### src/rtl/multicycle_pkg.sv
// Shared encodings for the multi-cycle MIPS control unit: state codes,
// instruction fields, ALU operations, datapath mux selects and the
// bundle of control strobes driven by the sequencer.
package multicycle_pkg;

  // State encodings (visible on the debug state port)
  localparam logic [3:0] S_FETCH    = 4'd0;
  localparam logic [3:0] S_DECODE   = 4'd1;
  localparam logic [3:0] S_MEM_ADDR = 4'd2;
  localparam logic [3:0] S_MEM_RD   = 4'd3;
  localparam logic [3:0] S_MEM_WB   = 4'd4;
  localparam logic [3:0] S_MEM_WR   = 4'd5;
  localparam logic [3:0] S_R_EXE    = 4'd6;
  localparam logic [3:0] S_R_WB     = 4'd7;
  localparam logic [3:0] S_BRANCH   = 4'd8;
  localparam logic [3:0] S_JUMP     = 4'd9;
  localparam logic [3:0] S_I_EXE    = 4'd10;
  localparam logic [3:0] S_I_WB     = 4'd11;

  // Opcodes (IR[31:26])
  localparam logic [5:0] OP_RTYPE = 6'b000000;
  localparam logic [5:0] OP_LW    = 6'b100011;
  localparam logic [5:0] OP_SW    = 6'b101011;
  localparam logic [5:0] OP_BEQ   = 6'b000100;
  localparam logic [5:0] OP_ADDI  = 6'b001000;
  localparam logic [5:0] OP_ORI   = 6'b001101;
  localparam logic [5:0] OP_J     = 6'b000010;

  // R-type function codes (IR[5:0])
  localparam logic [5:0] FN_ADD = 6'b100000;
  localparam logic [5:0] FN_SUB = 6'b100010;
  localparam logic [5:0] FN_AND = 6'b100100;
  localparam logic [5:0] FN_OR  = 6'b100101;
  localparam logic [5:0] FN_SLT = 6'b101010;

  // ALU operations; zero-extended onto the alu_ctrl port
  typedef enum logic [2:0] {
    ALU_ADD = 3'd0,
    ALU_SUB = 3'd1,
    ALU_AND = 3'd2,
    ALU_OR  = 3'd3,
    ALU_SLT = 3'd4
  } alu_op_t;

  // Which rule the ALU decoder applies in the current state
  typedef enum logic [1:0] {
    CLS_ADD   = 2'd0,  // address / PC arithmetic, or don't-care
    CLS_SUB   = 2'd1,  // branch compare
    CLS_RTYPE = 2'd2,  // operation from funct
    CLS_ITYPE = 2'd3   // operation from opcode
  } alu_cls_t;

  // ALU B operand select
  localparam logic [1:0] ASB_RT     = 2'b00;
  localparam logic [1:0] ASB_FOUR   = 2'b01;
  localparam logic [1:0] ASB_IMM    = 2'b10;
  localparam logic [1:0] ASB_IMM_SH = 2'b11;

  // Next-PC select
  localparam logic [1:0] PC_ALU    = 2'b00;
  localparam logic [1:0] PC_BR     = 2'b01;
  localparam logic [1:0] PC_JUMP   = 2'b10;

  // Immediate extension
  localparam logic [1:0] EXT_ZERO = 2'b00;
  localparam logic [1:0] EXT_SIGN = 2'b01;

  // Datapath strobes and selects produced by the output decoder
  typedef struct packed {
    logic       pc_write;
    logic [1:0] pc_src;
    logic       ir_write;
    logic       iord;
    logic       mem_read;
    logic       mem_write;
    logic       mem2reg;
    logic       reg_write;
    logic       reg_dst;
    logic       alu_src_a;
    logic [1:0] alu_src_b;
    logic [1:0] ext_op;
    logic       illegal;
  } ctrl_t;

  // State entered after DECODE; S_FETCH means the opcode is not supported
  function automatic logic [3:0] decode_target(input logic [5:0] op,
                                               input bit has_jump);
    case (op)
      OP_RTYPE:       return S_R_EXE;
      OP_LW, OP_SW:   return S_MEM_ADDR;
      OP_BEQ:         return S_BRANCH;
      OP_ADDI, OP_ORI: return S_I_EXE;
      OP_J:           return has_jump ? S_JUMP : S_FETCH;
      default:        return S_FETCH;
    endcase
  endfunction

endpackage

### src/rtl/multicycle_ctrl_alu_dec.sv
// ALU operation decoder: maps the state's ALU class plus the instruction
// fields to an ALU operation, and flags unsupported R-type funct codes.
module alu_dec
  import multicycle_pkg::*;
(
  input  alu_cls_t   cls,
  input  logic [5:0] opcode,
  input  logic [5:0] funct,
  output alu_op_t    op,
  output logic       funct_bad
);

  // Pure lookup; unknown funct falls back to ADD so the sequence can finish
  always_comb begin
    // NOTE: every output gets a default first so no path infers a latch.
    op        = ALU_ADD;
    funct_bad = 1'b0;
    case (cls)
      CLS_SUB: op = ALU_SUB;
      CLS_RTYPE: begin
        case (funct)
          FN_ADD:  op = ALU_ADD;
          FN_SUB:  op = ALU_SUB;
          FN_AND:  op = ALU_AND;
          FN_OR:   op = ALU_OR;
          FN_SLT:  op = ALU_SLT;
          default: funct_bad = 1'b1;
        endcase
      end
      CLS_ITYPE: op = (opcode == OP_ORI) ? ALU_OR : ALU_ADD;
      default:   op = ALU_ADD;
    endcase
  end

endmodule

### src/rtl/multicycle_ctrl.sv
// Multi-cycle MIPS control unit. A state register sequences
// fetch/decode/execute/memory/writeback; memory states wait on mem_ready.
// Outputs are decoded from state, with pc_write/ir_write in FETCH and
// pc_write in BRANCH also qualified by mem_ready / zero.
module multicycle_ctrl
  import multicycle_pkg::*;
#(
  parameter int ALUCTRL_W = 3,
  parameter bit HAS_JUMP  = 1'b1
) (
  input  logic                 clk,
  input  logic                 rst,
  input  logic [5:0]           opcode,
  input  logic [5:0]           funct,
  input  logic                 zero,
  input  logic                 mem_ready,
  output logic                 pc_write,
  output logic [1:0]           pc_src,
  output logic                 ir_write,
  output logic                 iord,
  output logic                 mem_read,
  output logic                 mem_write,
  output logic                 mem2reg,
  output logic                 reg_write,
  output logic                 reg_dst,
  output logic                 alu_src_a,
  output logic [1:0]           alu_src_b,
  output logic [1:0]           ext_op,
  output logic [ALUCTRL_W-1:0] alu_ctrl,
  output logic [3:0]           state,
  output logic                 illegal
);

  logic [3:0] state_q;
  logic [3:0] state_d;
  ctrl_t      ctrl;
  alu_cls_t   cls;
  alu_op_t    alu_op;
  logic       funct_bad;

  // State register with synchronous reset to FETCH
  always_ff @(posedge clk) begin
    // NOTE: non-blocking assignment keeps the register update race-free.
    if (rst) state_q <= S_FETCH;
    else     state_q <= state_d;
  end

  // Next-state sequencing; memory states hold until mem_ready
  always_comb begin
    state_d = S_FETCH;
    case (state_q)
      S_FETCH:    state_d = mem_ready ? S_DECODE : S_FETCH;
      S_DECODE:   state_d = decode_target(opcode, HAS_JUMP);
      S_MEM_ADDR: state_d = opcode[3] ? S_MEM_WR : S_MEM_RD;
      S_MEM_RD:   state_d = mem_ready ? S_MEM_WB : S_MEM_RD;
      S_MEM_WB:   state_d = S_FETCH;
      S_MEM_WR:   state_d = mem_ready ? S_FETCH : S_MEM_WR;
      S_R_EXE:    state_d = S_R_WB;
      S_R_WB:     state_d = S_FETCH;
      S_BRANCH:   state_d = S_FETCH;
      S_JUMP:     state_d = S_FETCH;
      S_I_EXE:    state_d = S_I_WB;
      S_I_WB:     state_d = S_FETCH;
      default:    state_d = S_FETCH;
    endcase
  end

  // ALU class per state; writeback states keep the execute-state class so
  // alu_ctrl holds steady across execute and writeback
  always_comb begin
    cls = CLS_ADD;
    case (state_q)
      S_R_EXE, S_R_WB: cls = CLS_RTYPE;
      S_I_EXE, S_I_WB: cls = CLS_ITYPE;
      S_BRANCH:        cls = CLS_SUB;
      default:         cls = CLS_ADD;
    endcase
  end

  alu_dec u_alu_dec (
    .cls       (cls),
    .opcode    (opcode),
    .funct     (funct),
    .op        (alu_op),
    .funct_bad (funct_bad)
  );

  // Output decode; everything forced low while rst is asserted
  always_comb begin
    ctrl = '0;
    case (state_q)
      S_FETCH: begin
        ctrl.mem_read  = 1'b1;
        ctrl.alu_src_b = ASB_FOUR;
        ctrl.pc_src    = PC_ALU;
        ctrl.ir_write  = mem_ready;
        ctrl.pc_write  = mem_ready;
      end
      S_DECODE: begin
        ctrl.alu_src_b = ASB_IMM_SH;
        ctrl.ext_op    = EXT_SIGN;
        ctrl.illegal   = (decode_target(opcode, HAS_JUMP) == S_FETCH);
      end
      S_MEM_ADDR: begin
        ctrl.alu_src_a = 1'b1;
        ctrl.alu_src_b = ASB_IMM;
        ctrl.ext_op    = EXT_SIGN;
      end
      S_MEM_RD: begin
        ctrl.mem_read = 1'b1;
        ctrl.iord     = 1'b1;
      end
      S_MEM_WB: begin
        ctrl.reg_write = 1'b1;
        ctrl.mem2reg   = 1'b1;
      end
      S_MEM_WR: begin
        ctrl.mem_write = 1'b1;
        ctrl.iord      = 1'b1;
      end
      S_R_EXE: begin
        ctrl.alu_src_a = 1'b1;
        ctrl.alu_src_b = ASB_RT;
        ctrl.illegal   = funct_bad;
      end
      S_R_WB: begin
        ctrl.reg_write = 1'b1;
        ctrl.reg_dst   = 1'b1;
      end
      S_BRANCH: begin
        ctrl.alu_src_a = 1'b1;
        ctrl.alu_src_b = ASB_RT;
        ctrl.pc_src    = PC_BR;
        ctrl.pc_write  = zero;
      end
      S_JUMP: begin
        ctrl.pc_src   = PC_JUMP;
        ctrl.pc_write = 1'b1;
      end
      S_I_EXE: begin
        ctrl.alu_src_a = 1'b1;
        ctrl.alu_src_b = ASB_IMM;
        ctrl.ext_op    = (opcode == OP_ORI) ? EXT_ZERO : EXT_SIGN;
      end
      S_I_WB: begin
        ctrl.reg_write = 1'b1;
        ctrl.ext_op    = (opcode == OP_ORI) ? EXT_ZERO : EXT_SIGN;
      end
      default: ctrl.illegal = 1'b1;  // unused codes recover via FETCH
    endcase
    if (rst) ctrl = '0;
  end

  assign pc_write  = ctrl.pc_write;
  assign pc_src    = ctrl.pc_src;
  assign ir_write  = ctrl.ir_write;
  assign iord      = ctrl.iord;
  assign mem_read  = ctrl.mem_read;
  assign mem_write = ctrl.mem_write;
  assign mem2reg   = ctrl.mem2reg;
  assign reg_write = ctrl.reg_write;
  assign reg_dst   = ctrl.reg_dst;
  assign alu_src_a = ctrl.alu_src_a;
  assign alu_src_b = ctrl.alu_src_b;
  assign ext_op    = ctrl.ext_op;
  assign illegal   = ctrl.illegal;
  assign alu_ctrl  = rst ? '0 : ALUCTRL_W'(alu_op);
  assign state     = rst ? S_FETCH : state_q;

endmodule

### config.mk
export PLATFORM = asap7
export DESIGN_NAME = multicycle_ctrl
export DESIGN_NICKNAME = d
export VERILOG_FILES = /design/src/rtl/multicycle_pkg.sv /design/src/rtl/multicycle_ctrl_alu_dec.sv /design/src/rtl/multicycle_ctrl.sv
export SDC_FILE = /design/constraint.sdc
export NUM_CORES = 1
export LEC_CHECK = 0
export BUFFER_PORTS_ARGS = -buffer_cell BUFx2_ASAP7_75t_R
export CORE_MARGIN = 0.75
export CORE_UTILIZATION = 46
export CORNER = BC
export CTS_BUF_LIST = BUFx4_ASAP7_75t_R BUFx8_ASAP7_75t_R
export DETAILED_ROUTE_END_ITERATION = 8
export GPL_TIMING_DRIVEN = 0
export PLACE_DENSITY = 0.85
export SKIP_CTS_REPAIR_TIMING = 1
export SLEW_MARGIN = 10
export SYNTH_ARGS = -nofsm -noshare
export SYNTH_HDL_FRONTEND = slang
export SYNTH_SLANG_ARGS = --single-unit
### constraint.sdc
# times in ps, capacitances in fF
create_clock -name clk -period 165 [get_ports clk]
set_input_delay 16.5 -clock clk [delete_from_list [all_inputs] [get_ports clk]]
set_output_delay 16.5 -clock clk [all_outputs]
set_load 2 [all_outputs]
## Yosys cells after proc, flatten, opt, wreduce, memory -nomap -nowiden

Index checks and enable logic that the tools add are counted.
Widths: inputs -> output; s select.

- Flip-flop bits (word level): 4
- Bits of input ports: 16
- Output and inout bits: 23
- Word-level logic and storage cells: 70

- Eq/ne operators: 25
- Multiplexer cells: 29
- Reduce and logical (&&, ||, !) cells: 15

Operators with widths:

| cell | count |
|---|---|
| $eq 6x6->1 const B | 7 |
| $pmux 4 s7 | 1 |
| $pmux 4 s5 | 1 |
| $pmux 3 s3 | 2 |
| $eq 4x3->1 const B | 4 |
| $eq 4x4->1 const B | 4 |
| $mux 16 | 1 |
| $reduce_or 2->1 | 8 |
| $eq 6x4->1 const B | 2 |
| $mux 1 | 12 |
| $mux 3 | 4 |
| $pmux 2 s3 | 2 |
| $pmux 3 s4 | 1 |
| $reduce_or 10->1 | 1 |
| $eq 4x2->1 const B | 2 |
| $logic_not 4->1 | 2 |
| $mux 4 | 2 |
| $eq 6x2->1 const B | 1 |
| $eq 6x3->1 const B | 1 |
| $logic_not 6->1 | 1 |
| $reduce_or 5->1 | 1 |
| $eq 2x2->1 const B | 2 |
| $eq 4x1->1 const B | 1 |
| $reduce_or 4->1 | 1 |
| 5 further kinds | 5 |

## Longest topological paths before layout

Gate-level depths: netlist of the first run.

- Depth in word-level cells: 7
- Mapped depth: 6
- Mapped depth without buffers: 5

## By module

From an unflattened synthesis of the first run, not the netlist that was laid out.

- Cell total of the unflattened synthesis: 131
- Area, all modules: 13.239 sq um

By module, submodules not included:

| module | instances | cells each | area each (sq um) | sequential area each (sq um) |
|---|---|---|---|---|
| multicycle_ctrl | 1 | 107 | 11.081 | 1.166 |
| alu_dec | 1 | 24 | 2.158 | 0.000 |

## Least setup slack after synthesis of the first run

OpenSTA, ideal clock, no wires.

- Path kind: register -> output
- Start: register state_q[3]
- End: output port alu_ctrl[1]
- Arrival: 151.9 ps
- Data required time: 148.5 ps
- Path slack: -3.4 ps
- Cell stages (with the launch flop): 7
- Path through: DFFHQNx1 BUFx6f INVx6 OR4x1 OR5x1 AO221x1 INVx2

- Word-level cells in the longest chain between the ends: 6
- Elaborated cells on any way between the ends: 13

RTL lines:

| element | RTL line | source |
|---|---|---|
| start: declaration | multicycle_ctrl.sv:34 | `logic [3:0] state_q;` |
| start signal: assignment | multicycle_ctrl.sv:45 | `else state_q <= state_d;` |
| $eq 4x4->1 or $eq 4x3->1 (tied branches) | multicycle_ctrl.sv:72 | `case (state_q)` |
| $reduce_or 2->1, on equally long branches | -- |  |
| $pmux 2 s3 (*) | multicycle_ctrl.sv:72 |  |
| $eq 2x2->1 or $eq 2x1->1 (tied branches) | multicycle_ctrl_alu_dec.sv:18 | `case (cls)` |
| $pmux 3 s3 (*) | multicycle_ctrl_alu_dec.sv:18 |  |
| $mux 3 (*) | multicycle_ctrl.sv:167 | `assign alu_ctrl = rst ? '0 : ALUCTRL_W'(alu_op);` |
| end: declaration | multicycle_ctrl.sv:29 | `output logic [ALUCTRL_W-1:0] alu_ctrl,` |

Every way passes the cells marked *; elsewhere a longest branch is shown, timed or not.

## Final worst setup path of the first run

Ends and elaborated chain as after synthesis.

==> results of run 1 <==
-- logic make-up after synthesis --
| kind of cell | Yosys count |
|---|---|
| AOI/OAI and AO/OA | 35 |
| xor gates and xnor gates | 2 |
| buffers and inverters | 29 |
| DFF | 4 |
| other | 1 |
| and+or+nand+nor | 55 |
-- area by class of cell --
| class | instances | area (um^2) |
|---|---|---|
| multi-input cells | 92 | 10.0 |
| fillers | 144 | 7.98 |
| repair buffers | 46 | 3.69 |
| plain buffers | 12 | 1.68 |
| flip-flops and latches | 4 | 1.18 |
| well taps | 38 | 1.11 |
| inverters | 17 | 0.889 |
| clock buffers | 3 | 0.306 |
| tie cells | 1 | 0.0437 |
-- through the flow --
stage          hold WS (ps)  total power, mW
2_1_floorplan          25.8           0.0896
4_1_cts                9.09            0.166
6_report               10.9            0.179
5_1_grt                11.5            0.185
3_5_place_dp           43.6            0.109
3_3_place_gp           43.5            0.108
-- path summary, 6_finish.rpt --
path               from           to  slack, ps  cells past startpoint
max          state_q[3]  alu_ctrl[1]        -46                      7
min           opcode[4]   state_q[1]         11                      3
max reg2reg  state_q[3]   state_q[0]        -15                      7
min reg2reg  state_q[1]   state_q[1]         65                      3
-- placed cells by master, fill, tap and decap left out, types with 2 or more instances in the layout --
cell	instances
BUFx2	26
BUFx3	24
INVx1	12
AO21x1	10
NOR2x1	9
AND4x1	9
NAND2x1	7
OR3x1	7
BUFx6f	5
AND3x1	5
OA21x2	5
OR4x1	4
OAI21x1	4
OR2x2	4
OA211x2	4
INVx2	3
AOI21x1	3
BUFx4	3
DFFHQNx1	3
BUFx12f	2
NAND2x2	2
AO221x1	2
OR5x1	2
-- cell usage after synthesis (all sizes together) (2+ instances only) --
| library cell | number |
|---|---|
| INV | 17 |
| BUF | 12 |
| AO21 | 10 |
| NOR2 | 10 |
| AND4 | 9 |
| NAND2 | 9 |
| OR3 | 7 |
| AND3 | 6 |
| OA21 | 5 |
| DFFHQN | 4 |
| OA211 | 4 |
| OAI21 | 4 |
| OR2 | 4 |
| OR4 | 4 |
| AOI21 | 3 |
| AND2 | 2 |
| AO221 | 2 |
| OR5 | 2 |
-- power breakdown --
part	internal, mW	total, mW	switching [mW]
clock	0.0430	0.0571	0.0141
sequential	0.0380	0.0388	0.000742
combinational	0.0416	0.0834	0.0418
-- critical path: stages (launching register included) --
cell      delay, ps
DFFHQNx1         37
BUFx6f           17
INVx6             6
OR4x1            30
OR5x1            28
AO221x1          24
INVx2             6
BUFx3            13
-- routing by layer --
| layer | vias up | routed length [um] |
|---|---|---|
| M7 | - | 0 |
| M6 | 0 | 0 |
| M5 | 0 | 12 |
| M4 | 19 | 43 |
| M3 | 130 | 175 |
| M2 | 701 | 109 |
| M1 | 547 | - |
==> metrics.md, run 1 <==
| Metric | Value |
|---|---|
| Run status | `finished with violations` |
| Failing checks | `setup timing` |
| Placement Cell Area | `between 15 and 20 um^2` |
| Hold Crit Class | `primary input to flip-flop` |
| Rows | `19` |
| Largest net degree at the start of global routing | `11` |
| Routed wire per std cell | `1.60 um` |
| CTS sink count | `4` |
| Seq/Total Area, Yosys | `0.0906` |
| Crit path DAT | `between 150 and 200 ps` |
| Fin nets | `~190` |
| Vias in the first global route | `roughly 1300` |
| Die Wd | `6.79 um` |
| Initial Utilization | `0.479` |
| Simple-Gate Fraction of Synth Area | `0.405` |
| Worst-Skew Late Latency | `33 ps` |
| Lkg Pwr | `15.1 nW` |
| Final period utilization | `1.28` |
| Syn avg cell area | `about 0.10 um^2` |
| IO buf count | `34` |
| GR Util M4 | `0.0107` |
| Hold Vio Cnt, Final | `0` |
| Gate Count Post-Synth | `between 100 and 150` |
| M3 Usage GRT | `0.183` |
| Fin Clk Skew | `roughly 0.76 ps` |
| Hpwl dp | `about 260 um` |
| Final setup fails | `21` |
| Largest regs | `state_q (4)` |
| H-tree levels | `1` |
| Main combinational cell family by area after synthesis | `simple AND/OR/NAND/NOR gates` |
| Slew HR | `0.863` |
| Worst-path fanout max | `6` |
| Share of cells above drive strength 1 | `0.526` |
| Kind of end point of the critical path | `primary output` |
| Core Footprint | `around 27 um^2` |
| CTS tree | `built` |
| Final WS setup | `-46.3 ps` |
| CP Launch Type | `flip-flop` |
| Die Y | `between 6 and 7 um` |
| Compound-Gate Fraction of Synth Area | `0.324` |
| Top reg by flops | `state_q` |
| Synth top area share | `0.0906` |
| Setup WS pre-CTS | `-18.8 ps` |
| Max FFs per register | `4` |
| Synth top area cells | `DFFHQNx1 9.1%, AND4x1 7.1%, AO21x1 6.8%, NAND2x1 6.1%, NOR2x1 6.1%` |
| Syn_nets | `~140` |
| Global-route wire length before repair | `around 510 um` |
| Maximum VDD drop | `0.00631 V` |
| Non-filler cells, final | `213` |
| TritonCTS buffer count | `3` |
| DIE AREA | `~46 um^2` |
| Share of flip-flops with an asynchronous set or reset after synthesis | `0` |
| Fin area | `approximately 19 um^2` |
| CP required | `149 ps` |
| DR iter-0 viols | `11` |
| # placed instances | `198` |
| Post-Route Setup TNS | `-438 ps` |
| Total GRT Usage | `0.0852` |
| Adder-Cell Fraction of Synth Area | `0` |
| # IOs | `39` |
| Post-synthesis xor/xnor area fraction | `0.0249` |
| Pwr Density | `~9500 mW/mm^2` |
| CTS Root Cell | `BUFx4` |
| Unrepaired setup endpoints after global routing | `true` |
| Synth Flop Type | `DFFHQNx1` |
| Area leader, netlist | `DFFHQNx1` |
| Synthesis-stage register bit count | `4` |
| Drt first pass iters | `2` |
| DR vias | `about 1400` |
| Worst slew pin tran | `around 44 ps` |
| Routed wire length | `roughly 340 um` |
| Max-cap violations | `0` |
| Minimum clock period | `roughly 210 ps` |
| Post-layout util | `0.703` |
| Routed vias/inst | `6.56` |
| Fin. max-slew vios | `0` |
| DRC viols | `0` |
| CTS max path bufs | `2` |
| Grt total ovfl | `0` |
| Antenna cells | `0` |
| Yosys cell types | `36` |
| Clk pin slew, worst setup/hold paths | `8 ps` |
| RePlAce Congestion | `around 0.54` |
| Cell area after synthesis | `12.9 um^2` |
| Achievable Freq | `4.73 GHz` |
| GRT busiest layer | `M2` |
| Synth-to-Final Area Change | `46.8%` |
| Total number of yosys warnings | `1` |
| Antenna viol nets, final | `0` |
| GR Util M2 | `0.184` |
| Setup CP Type | `flip-flop to primary output` |
(Power assumes the default switching activity.)
==> run 2: changes to the inputs <==
--- a/config.mk
+++ b/config.mk
@@ -6,15 +6,17 @@
 export NUM_CORES = 1
 export LEC_CHECK = 0
 export BUFFER_PORTS_ARGS = -buffer_cell BUFx2_ASAP7_75t_R
-export CORE_MARGIN = 0.75
-export CORE_UTILIZATION = 46
+export CORE_MARGIN = 2
+export CORE_UTILIZATION = 47
 export CORNER = BC
 export CTS_BUF_LIST = BUFx4_ASAP7_75t_R BUFx8_ASAP7_75t_R
 export DETAILED_ROUTE_END_ITERATION = 8
 export GPL_TIMING_DRIVEN = 0
-export PLACE_DENSITY = 0.85
+export PLACE_DENSITY = 0.86
 export SKIP_CTS_REPAIR_TIMING = 1
 export SLEW_MARGIN = 10
 export SYNTH_ARGS = -nofsm -noshare
 export SYNTH_HDL_FRONTEND = slang
+export SYNTH_HIERARCHICAL = 1
+export SYNTH_MINIMUM_KEEP_SIZE = 0
 export SYNTH_SLANG_ARGS = --single-unit
==> run 2 against run 1 <==
The flow still finishes with violations (setup timing); wire length grew 24%; first-iteration DRC count grew to 2.8 times the previous value; sequential share of layout area shrank 0.58 points; die area grew 88%; hold slack gained 1.4 ps; global-route usage shrank 3.7 points; sequential power is essentially flat; clock skew grew 0.29 ps; setup slack lost 31 ps; largest cell class unchanged.
==> metrics.md, run 2 <==
| Metric | Value |
|---|---|
| Antenna cells | `0 (unchanged)` |
| Initial Utilization | `0.493 (was 0.479)` |
| Final WS setup | `-77.1 ps (was -46.3 ps)` |
| Fin nets | `212 (was 193)` |
| Setup CP Type | `flip-flop to primary output (unchanged)` |
| Count leader, synth | `INVx1 (unchanged)` |
| # IOs | `39 (unchanged)` |
| Clk pin slew, worst setup/hold paths | `8 ps (about the same)` |
| Setup WS pre-CTS | `-48.9 ps (was -18.8 ps)` |
| Main combinational cell family by area after synthesis | `simple AND/OR/NAND/NOR gates (unchanged)` |
| Seq/Total Area, Yosys | `0.0881 (was 0.0906)` |
| Max-cap violations | `0 (unchanged)` |
| Total GRT Usage | `0.0486 (was 0.0852)` |
| Fin. max-slew vios | `0 (unchanged)` |
| IO buf count | `36 (was 34)` |
| Hold Path Sink | `state_q[1] (unchanged)` |
| Commonest cells after routing, fill and taps aside | `37 x BUFx3, 17 x BUFx2, 15 x BUFx6f, 15 x INVx1, 12 x AO21x1 (was 26 x BUFx2, 24 x BUFx3, 12 x INVx1, 10 x AO21x1)` |
| Failing checks | `setup timing (unchanged)` |
| Vias in the first global route | `1266 (was 1261)` |
| Worst-path fanout max | `7 (was 6)` |
| Grt total ovfl | `0 (unchanged)` |
| Adder-Cell Fraction of Synth Area | `0 (unchanged)` |
| CTS max path bufs | `2 (unchanged)` |
| DIE AREA | `86.6 um^2 (was 46.1 um^2)` |
| WHS Path Cells | `3 (unchanged)` |
| Post-layout util | `0.775 (was 0.703)` |
| Die Y | `9.31 um (was 6.79 um)` |
| Top reg by flops | `state_q (unchanged)` |
| Antenna viol nets, final | `0 (unchanged)` |
| H-tree levels | `1 (unchanged)` |
| Commonest non-fill, non-tap cell in the layout | `BUFx3 (was BUFx2)` |
| Worst path cell trace | `INVx2 > AND2x4 > OA21x2 > AND4x1 > AND4x1 > AO221x1 > AND2x2 > BUFx3 (was BUFx6f > INVx6 > OR4x1 > OR5x1 > AO221x1 > INVx2 > BUFx3)` |
| CP max stage delay | `45 ps (was 37 ps)` |
| Cell area after synthesis | `13.2 um^2 (was 12.9 um^2)` |
| Setup crit start | `state_q[3] (unchanged)` |
| Max FFs per register | `4 (unchanged)` |
| Worst R2R Start | `state_q[2] (was state_q[3])` |
| Yosys cell types | `32 (was 36)` |
| Hold Vio Cnt, Final | `0 (unchanged)` |
| Synth-to-Final Area Change | `57.4% (was 46.8%)` |
| Simple-Gate Fraction of Synth Area | `0.420 (was 0.405)` |
| Worst slew pin tran | `31.4 ps (was 44.0 ps)` |
| Synthesis-stage register bit count | `4 (unchanged)` |
| Total number of yosys warnings | `33 (was 1)` |
| R2R depth | `8 (was 7)` |
| Synth top area cells | `AND2x2 9.9%, DFFHQNx1 8.8%, AND4x1 8.5%, AO21x1 7.9%, OA21x2 7.7% (was DFFHQNx1 9.1%, AND4x1 7.1%, AO21x1 6.8%, NAND2x1 6.1%, NOR2x1 6.1%)` |
| Achievable Freq | `4.13 GHz (was 4.73 GHz)` |
| Largest regs | `state_q (4) (unchanged)` |
| Final setup fails | `24 (was 21)` |
| Compound-Gate Fraction of Synth Area | `0.280 (was 0.324)` |
| Synth Flop Type | `DFFHQNx1 (unchanged)` |
| M3 WL | `227 um (was 175 um)` |
| DR iter-0 viols | `31 (was 11)` |
| Gate Count Post-Synth | `131 (was 126)` |
| Slew HR | `0.902 (was 0.863)` |
| Post-Route Setup TNS | `-790 ps (was -438 ps)` |
| Final period utilization | `1.47 (was 1.28)` |
| Fin area | `20.8 um^2 (was 18.9 um^2)` |
| Hold Crit Class | `primary input to flip-flop (unchanged)` |
| Syn avg cell area | `0.101 um^2 (was 0.102 um^2)` |
| Post-synthesis xor/xnor area fraction | `0.0242 (was 0.0249)` |
| Global-route wire length before repair | `580 um (was 507 um)` |
| CP Launch Type | `flip-flop (unchanged)` |
| Share of flip-flops with an asynchronous set or reset after synthesis | `0 (unchanged)` |
| Pwr Density | `9500 mW/mm^2 (was 9490 mW/mm^2)` |
| Minimum clock period | `242 ps (was 211 ps)` |
| Placement Cell Area | `17.2 um^2 (was 16.5 um^2)` |
| Commonest cells in the netlist | `17 x INVx1, 15 x AND2x2, 12 x AO21x1 (was 12 x INVx1, 10 x AO21x1, 9 x AND4x1, 9 x NAND2x1, 9 x NOR2x1)` |
| Routed wire length | `423 um (was 341 um)` |
| Syn_nets | `147 (was 142)` |
| Core Footprint | `26.9 um^2 (unchanged)` |
| Die Wd | `9.31 um (was 6.79 um)` |
| Largest net degree at the start of global routing | `11 (unchanged)` |
| Area leader, netlist | `AND2x2 (was DFFHQNx1)` |
| Lkg Pwr | `18.2 nW (was 15.1 nW)` |
| Worst-Skew Late Latency | `33 ps (about the same)` |
| M4 wire len | `42 um (was 43 um)` |
| Fin Clk Skew | `1.05 ps (was 0.762 ps)` |
| DR vias | `1485 (was 1397)` |
| TritonCTS buffer count | `3 (unchanged)` |
| WL M2 | `143 um (was 109 um)` |
| Synth top area share | `0.0991 (was 0.0906)` |
| CTS tree | `built (unchanged)` |
| DRC viols | `0 (unchanged)` |
| Crit path DAT | `226 ps (was 195 ps)` |
| Routed vias/inst | `6.37 (was 6.56)` |
| CP required | `149 ps (about the same)` |
| Hpwl dp | `308 um (was 256 um)` |
| Final total power | `0.198 mW (was 0.179 mW)` |
| Reg-to-reg slack, setup | `-18 ps (was -15 ps)` |
| Fillers | `136 (was 144)` |
| Rows | `19 (unchanged)` |
| Run status | `finished with violations (unchanged)` |
| Cell mode on critical path | `AND4x1` |
| CTS sink count | `4 (unchanged)` |
| CP max-delay cell | `DFFHQNx1 (unchanged)` |
| CTS Root Cell | `BUFx4 (unchanged)` |
| Hold path startpoint | `rst (was opcode[4])` |
| Maximum VDD drop | `0.00731 V (was 0.00631 V)` |
| R2R Path End | `state_q[1] (was state_q[0])` |
| Kind of end point of the critical path | `primary output (unchanged)` |
| Unrepaired setup endpoints after global routing | `true (unchanged)` |
| Routed wire per std cell | `1.82 um (was 1.60 um)` |
| Share of cells above drive strength 1 | `0.615 (was 0.526)` |
| Drt first pass iters | `3 (was 2)` |
| RePlAce Congestion | `0.510 (was 0.541)` |
run 2: critical path: cells and delay by family (launching register included):
| kind | cells | cell delay (ps) |
|---|---|---|
| flip-flops | 1 | 45 |
| AND/OR/NAND/NOR | 4 | 80 |
| buffers and inverters | 2 | 28 |
| AO/OA/AOI/OAI | 2 | 38 |
run 2: per-stage QoR:
| step | std cells | hold slack (ps) |
|---|---|---|
| 6_report | 233 | 12.3 |
| 5_1_grt | 233 | 13.5 |
| 4_1_cts | 209 | 11.3 |
| 3_5_place_dp | 205 | 46.0 |
| 3_3_place_gp | 205 | 45.5 |
| 2_1_floorplan | 131 | 38.3 |
run 2: power by group:
| part | switching [mW] | internal [mW] | leakage [nW] | total, mW |
|---|---|---|---|---|
| combinational | 0.0408 | 0.0446 | 17.2 | 0.0854 |
| clock | 0.0165 | 0.0572 | 0.304 | 0.0736 |
| sequential | 0.00102 | 0.0379 | 0.701 | 0.0389 |
run 2: cells by family after synthesis:
family,count (synthesis)
other,1
DFF,4
AOI/OAI and AO/OA,35
and+or+nand+nor,57
buffers and inverters,32
xor gates and xnor gates,2
run 2: per-layer routing:
metal  track usage  share of wire
M2          0.0919           0.34
M6               0              0
M3           0.111           0.54
M5          0.0131          0.026
M7               0              0
M4          0.0166          0.099
run 2: final cells by class:
class / count / area [um^2] / share of cell area
plain buffers: 8 / 1.01 / 0.0483
multi-input cells: 94 / 10.1 / 0.486
repair buffers: 62 / 5.83 / 0.280
inverters: 22 / 1.14 / 0.0546
well taps: 38 / 1.11 / 0.0532
flip-flops and latches: 4 / 1.18 / 0.0567
tie cells: 1 / 0.0437 / 0.00210
clock buffers: 4 / 0.408 / 0.0196
run 2: worst max path at each step:
stage	end	slack [ps]	cells past startpoint
final	alu_ctrl[0]	-77	8
after CTS	alu_ctrl[0]	-84	9
after global placement	alu_ctrl[0]	-48	9
after global routing	alu_ctrl[0]	-80	8
after floorplan	alu_ctrl[0]	-25	8
after detailed placement	alu_ctrl[0]	-49	9
==> run 3: changes to the inputs <==
--- a/config.mk
+++ b/config.mk
@@ -5,9 +5,10 @@
 export SDC_FILE = /design/constraint.sdc
 export NUM_CORES = 1
 export LEC_CHECK = 0
+export ABC_AREA = 1
 export BUFFER_PORTS_ARGS = -buffer_cell BUFx2_ASAP7_75t_R
 export CORE_MARGIN = 2
-export CORE_UTILIZATION = 47
+export CORE_UTILIZATION = 48
 export CORNER = BC
 export CTS_BUF_LIST = BUFx4_ASAP7_75t_R BUFx8_ASAP7_75t_R
 export DETAILED_ROUTE_END_ITERATION = 8
==> run 3 against run 2 <==
The run still ends with setup timing unresolved; power rose by 6.8%; critical path depth grew 2; synthesized area grew 8.7%; wire length down 5.2%; final cell count increased by 0.86%; critical endpoint is now illegal.
==> metrics.md, run 3 <==
| Metric | Value |
|---|---|
| CP required | `149 ps (about the same)` |
| Run status | `finished with violations (unchanged)` |
| Final setup fails | `20 (was 24)` |
| Gate Count Post-Synth | `140 (was 131)` |
| Commonest cells in the netlist | `22 x NOR2x1, 13 x INVx1, 13 x NAND2x1 (was 17 x INVx1, 15 x AND2x2, 12 x AO21x1)` |
| Max FFs per register | `4 (unchanged)` |
| Achievable Freq | `4.13 GHz (about the same)` |
| Minimum clock period | `242 ps (about the same)` |
| CTS sink count | `4 (unchanged)` |
| DRC viols | `0 (unchanged)` |
| Routed wire per std cell | `1.71 um (was 1.82 um)` |
| Setup CP Type | `flip-flop to primary output (unchanged)` |
| Crit path DAT | `226 ps (about the same)` |
| Failing checks | `setup timing (unchanged)` |
| Antenna viol nets, final | `0 (unchanged)` |
| Slew HR | `0.879 (was 0.902)` |
| Hpwl dp | `310 um (was 308 um)` |
| Clk pin slew, worst setup/hold paths | `9 ps (was 8 ps)` |
| DIE AREA | `89.8 um^2 (was 86.6 um^2)` |
| Fin Clk Skew | `1.59 ps (was 1.05 ps)` |
| Internal power | `0.137 mW (was 0.140 mW)` |
| Fin nets | `214 (was 212)` |
| Count leader, synth | `NOR2x1 (was INVx1)` |
| Pwr Density | `10300 mW/mm^2 (was 9500 mW/mm^2)` |
| Switching share of power | `0.353 (was 0.294)` |
| Routed wire length | `401 um (was 423 um)` |
| Power share of the combinational group | `0.455 (was 0.431)` |
| Fin. max-slew vios | `0 (unchanged)` |
| Hold Vio Cnt, Final | `0 (unchanged)` |
| Antenna cells | `0 (unchanged)` |
| Post-layout util | `0.742 (was 0.775)` |
| Rows | `19 (unchanged)` |
| Final WS setup | `-77.3 ps (was -77.1 ps)` |
| IO buf count | `36 (unchanged)` |
| Drt first pass iters | `2 (was 3)` |
| Routed vias/inst | `5.76 (was 6.37)` |
| Die Y | `9.48 um (was 9.31 um)` |
| Synth top area share | `0.134 (was 0.0991)` |
| DR iter-0 viols | `13 (was 31)` |
| Final total power | `0.211 mW (was 0.198 mW)` |
| Cell area after synthesis | `14.4 um^2 (was 13.2 um^2)` |
| Total GRT Usage | `0.0482 (was 0.0486)` |
| Maximum VDD drop | `0.00516 V (was 0.00731 V)` |
| Commonest cells after routing, fill and taps aside | `27 x BUFx2, 26 x BUFx3, 21 x NOR2x1, 13 x NAND2x1, 12 x INVx1 (was 37 x BUFx3, 17 x BUFx2, 15 x BUFx6f, 15 x INVx1, 12 x AO21x1)` |
| CP Launch Type | `flip-flop (unchanged)` |
| Share of cells above drive strength 1 | `0.558 (was 0.615)` |
| Seq/Total Area, Yosys | `0.0811 (was 0.0881)` |
| Worst-Skew Late Latency | `34 ps (was 33 ps)` |
| Syn_nets | `156 (was 147)` |
| WL M2 | `141 um (was 143 um)` |
| Worst-path fanout max | `5 (was 7)` |
| Initial Utilization | `0.519 (was 0.493)` |
| P_sw | `0.0745 mW (was 0.0583 mW)` |
| Syn avg cell area | `0.103 um^2 (was 0.101 um^2)` |
| Global-route wire length before repair | `568 um (was 580 um)` |
| Die Wd | `9.48 um (was 9.31 um)` |
| Synth Flop Type | `DFFHQNx1 (unchanged)` |
| Synth top area cells | `NOR2x1 13%, DFFHQNx1 8.1%, AOI21x1 8.1%, NAND2x1 7.9%, NAND2x2 7.1% (was AND2x2 9.9%, DFFHQNx1 8.8%, AND4x1 8.5%, AO21x1 7.9%, OA21x2 7.7%)` |
| H-tree levels | `1 (unchanged)` |
| Top reg by flops | `state_q (unchanged)` |
| Total number of yosys warnings | `33 (unchanged)` |
| DR vias | `1354 (was 1485)` |
| Lkg Pwr | `15.3 nW (was 18.2 nW)` |
| Hold Crit Class | `primary input to flip-flop (unchanged)` |
| # IOs | `39 (unchanged)` |
| M4 wire len | `36 um (was 42 um)` |
| Yosys cell types | `28 (was 32)` |
| Seq pwr share | `0.191 (was 0.197)` |
| TritonCTS buffer count | `3 (unchanged)` |
| Grt total ovfl | `0 (unchanged)` |
| Non-filler cells, final | `235 (was 233)` |
| Unrepaired setup endpoints after global routing | `true (unchanged)` |
| CTS tree | `built (unchanged)` |
| Kind of end point of the critical path | `primary output (unchanged)` |
| Worst hold slack | `13.3 ps (was 12.3 ps)` |
| Final period utilization | `1.47 (about the same)` |
| CTS Root Cell | `BUFx4 (unchanged)` |
| Commonest non-fill, non-tap cell in the layout | `BUFx2 (was BUFx3)` |
| CTS max path bufs | `2 (unchanged)` |
| RePlAce Congestion | `0.502 (was 0.510)` |
| Worst slew pin tran | `38.7 ps (was 31.4 ps)` |
| Top layer in use | `M5 (unchanged)` |
| Vias in the first global route | `1275 (was 1266)` |
| Area leader, netlist | `NOR2x1 (was AND2x2)` |
| Share of flip-flops with an asynchronous set or reset after synthesis | `0 (unchanged)` |
| Synthesis-stage register bit count | `4 (unchanged)` |
| Largest net degree at the start of global routing | `11 (unchanged)` |
| Synth-to-Final Area Change | `42.8% (was 57.4%)` |
| Clk pwr share | `0.355 (was 0.372)` |
| # placed instances | `214 (was 205)` |
| M3 WL | `204 um (was 227 um)` |
| Max-cap violations | `0 (unchanged)` |
| Largest regs | `state_q (4) (unchanged)` |
| Core Footprint | `27.7 um^2 (was 26.9 um^2)` |
-- run 3: changes by cell type after synthesis, moves of 5 or more --
cell | previous run | this run
OAI21x1 | 1 | 6
NOR2x2 | 0 | 6
NAND2x2 | 0 | 7
AND2x2 | 15 | 8
AOI21x1 | 2 | 10
AO21x1 | 12 | 5
NAND2x1 | 4 | 13
NOR2x1 | 10 | 22
AND4x1 | 11 | 1
-- run 3: layout make-up --
class,instances,area (um^2)
multi-input cells,110,11.9
fillers,140,7.16
repair buffers,53,4.37
flip-flops and latches,4,1.21
inverters,22,1.20
well taps,38,1.11
clock buffers,4,0.408
plain buffers,3,0.306
tie cells,1,0.0437
-- run 3: worst paths after layout --
kind | startpoint | endpoint | slack, ps | cells past startpoint
setup / recovery | state_q[3] | illegal | -77 | 10
hold / removal | mem_ready | state_q[2] | 13 | 4
setup reg to reg | state_q[2] | state_q[0] | -12 | 7
hold reg to reg | state_q[0] | state_q[0] | 79 | 5
-- run 3: cell families after synthesis --
family	Yosys count	share of synthesized area
other	1	0.00304
and+or+nand+nor	79	0.576
AOI/OAI and AO/OA	31	0.237
buffers and inverters	25	0.102
DFF	4	0.0811
-- run 3: critical path, stage by stage, from the launching register on --
cell and delay [ps]:
DFFHQNx2 50, BUFx6f 19, NOR2x2 9, OA21x2 23
AND2x4 19, NAND2x2 8, NOR2x2 7, AND3x1 20
AOI21x1 9, AOI21x1 9, BUFx3 15
-- run 3: through the flow --
stage                     worst slack (ps)  area [um^2]  TNS [ps]
after global routing                 -80.7         20.5      -691
after floorplan                      -25.5         14.5     -73.8
after detailed placement             -50.7         18.2      -200
after CTS                            -87.6         18.6      -600
after global placement               -47.0         18.2      -186
final                                -77.3         20.5      -631
-- run 3: routing by layer --
metal / up-vias / global-route usage
M1: 563 / -
M2: 696 / 0.0970
M3: 76 / 0.0999
M4: 19 / 0.0150
M5: 0 / 0.0212
M6: 0 / 0
M7: - / 0
-- run 3: power by group through the flow --
| stage | logic, mW | registers, mW | clock network, mW |
|---|---|---|---|
| floorplan | 0.0587 | 0.0414 | 0 |
| global placement | 0.0830 | 0.0416 | 0 |
| detailed placement | 0.0843 | 0.0416 | 0 |
| CTS | 0.0845 | 0.0408 | 0.0754 |
| global route | 0.100 | 0.0403 | 0.0776 |
| finish | 0.0961 | 0.0403 | 0.0750 |
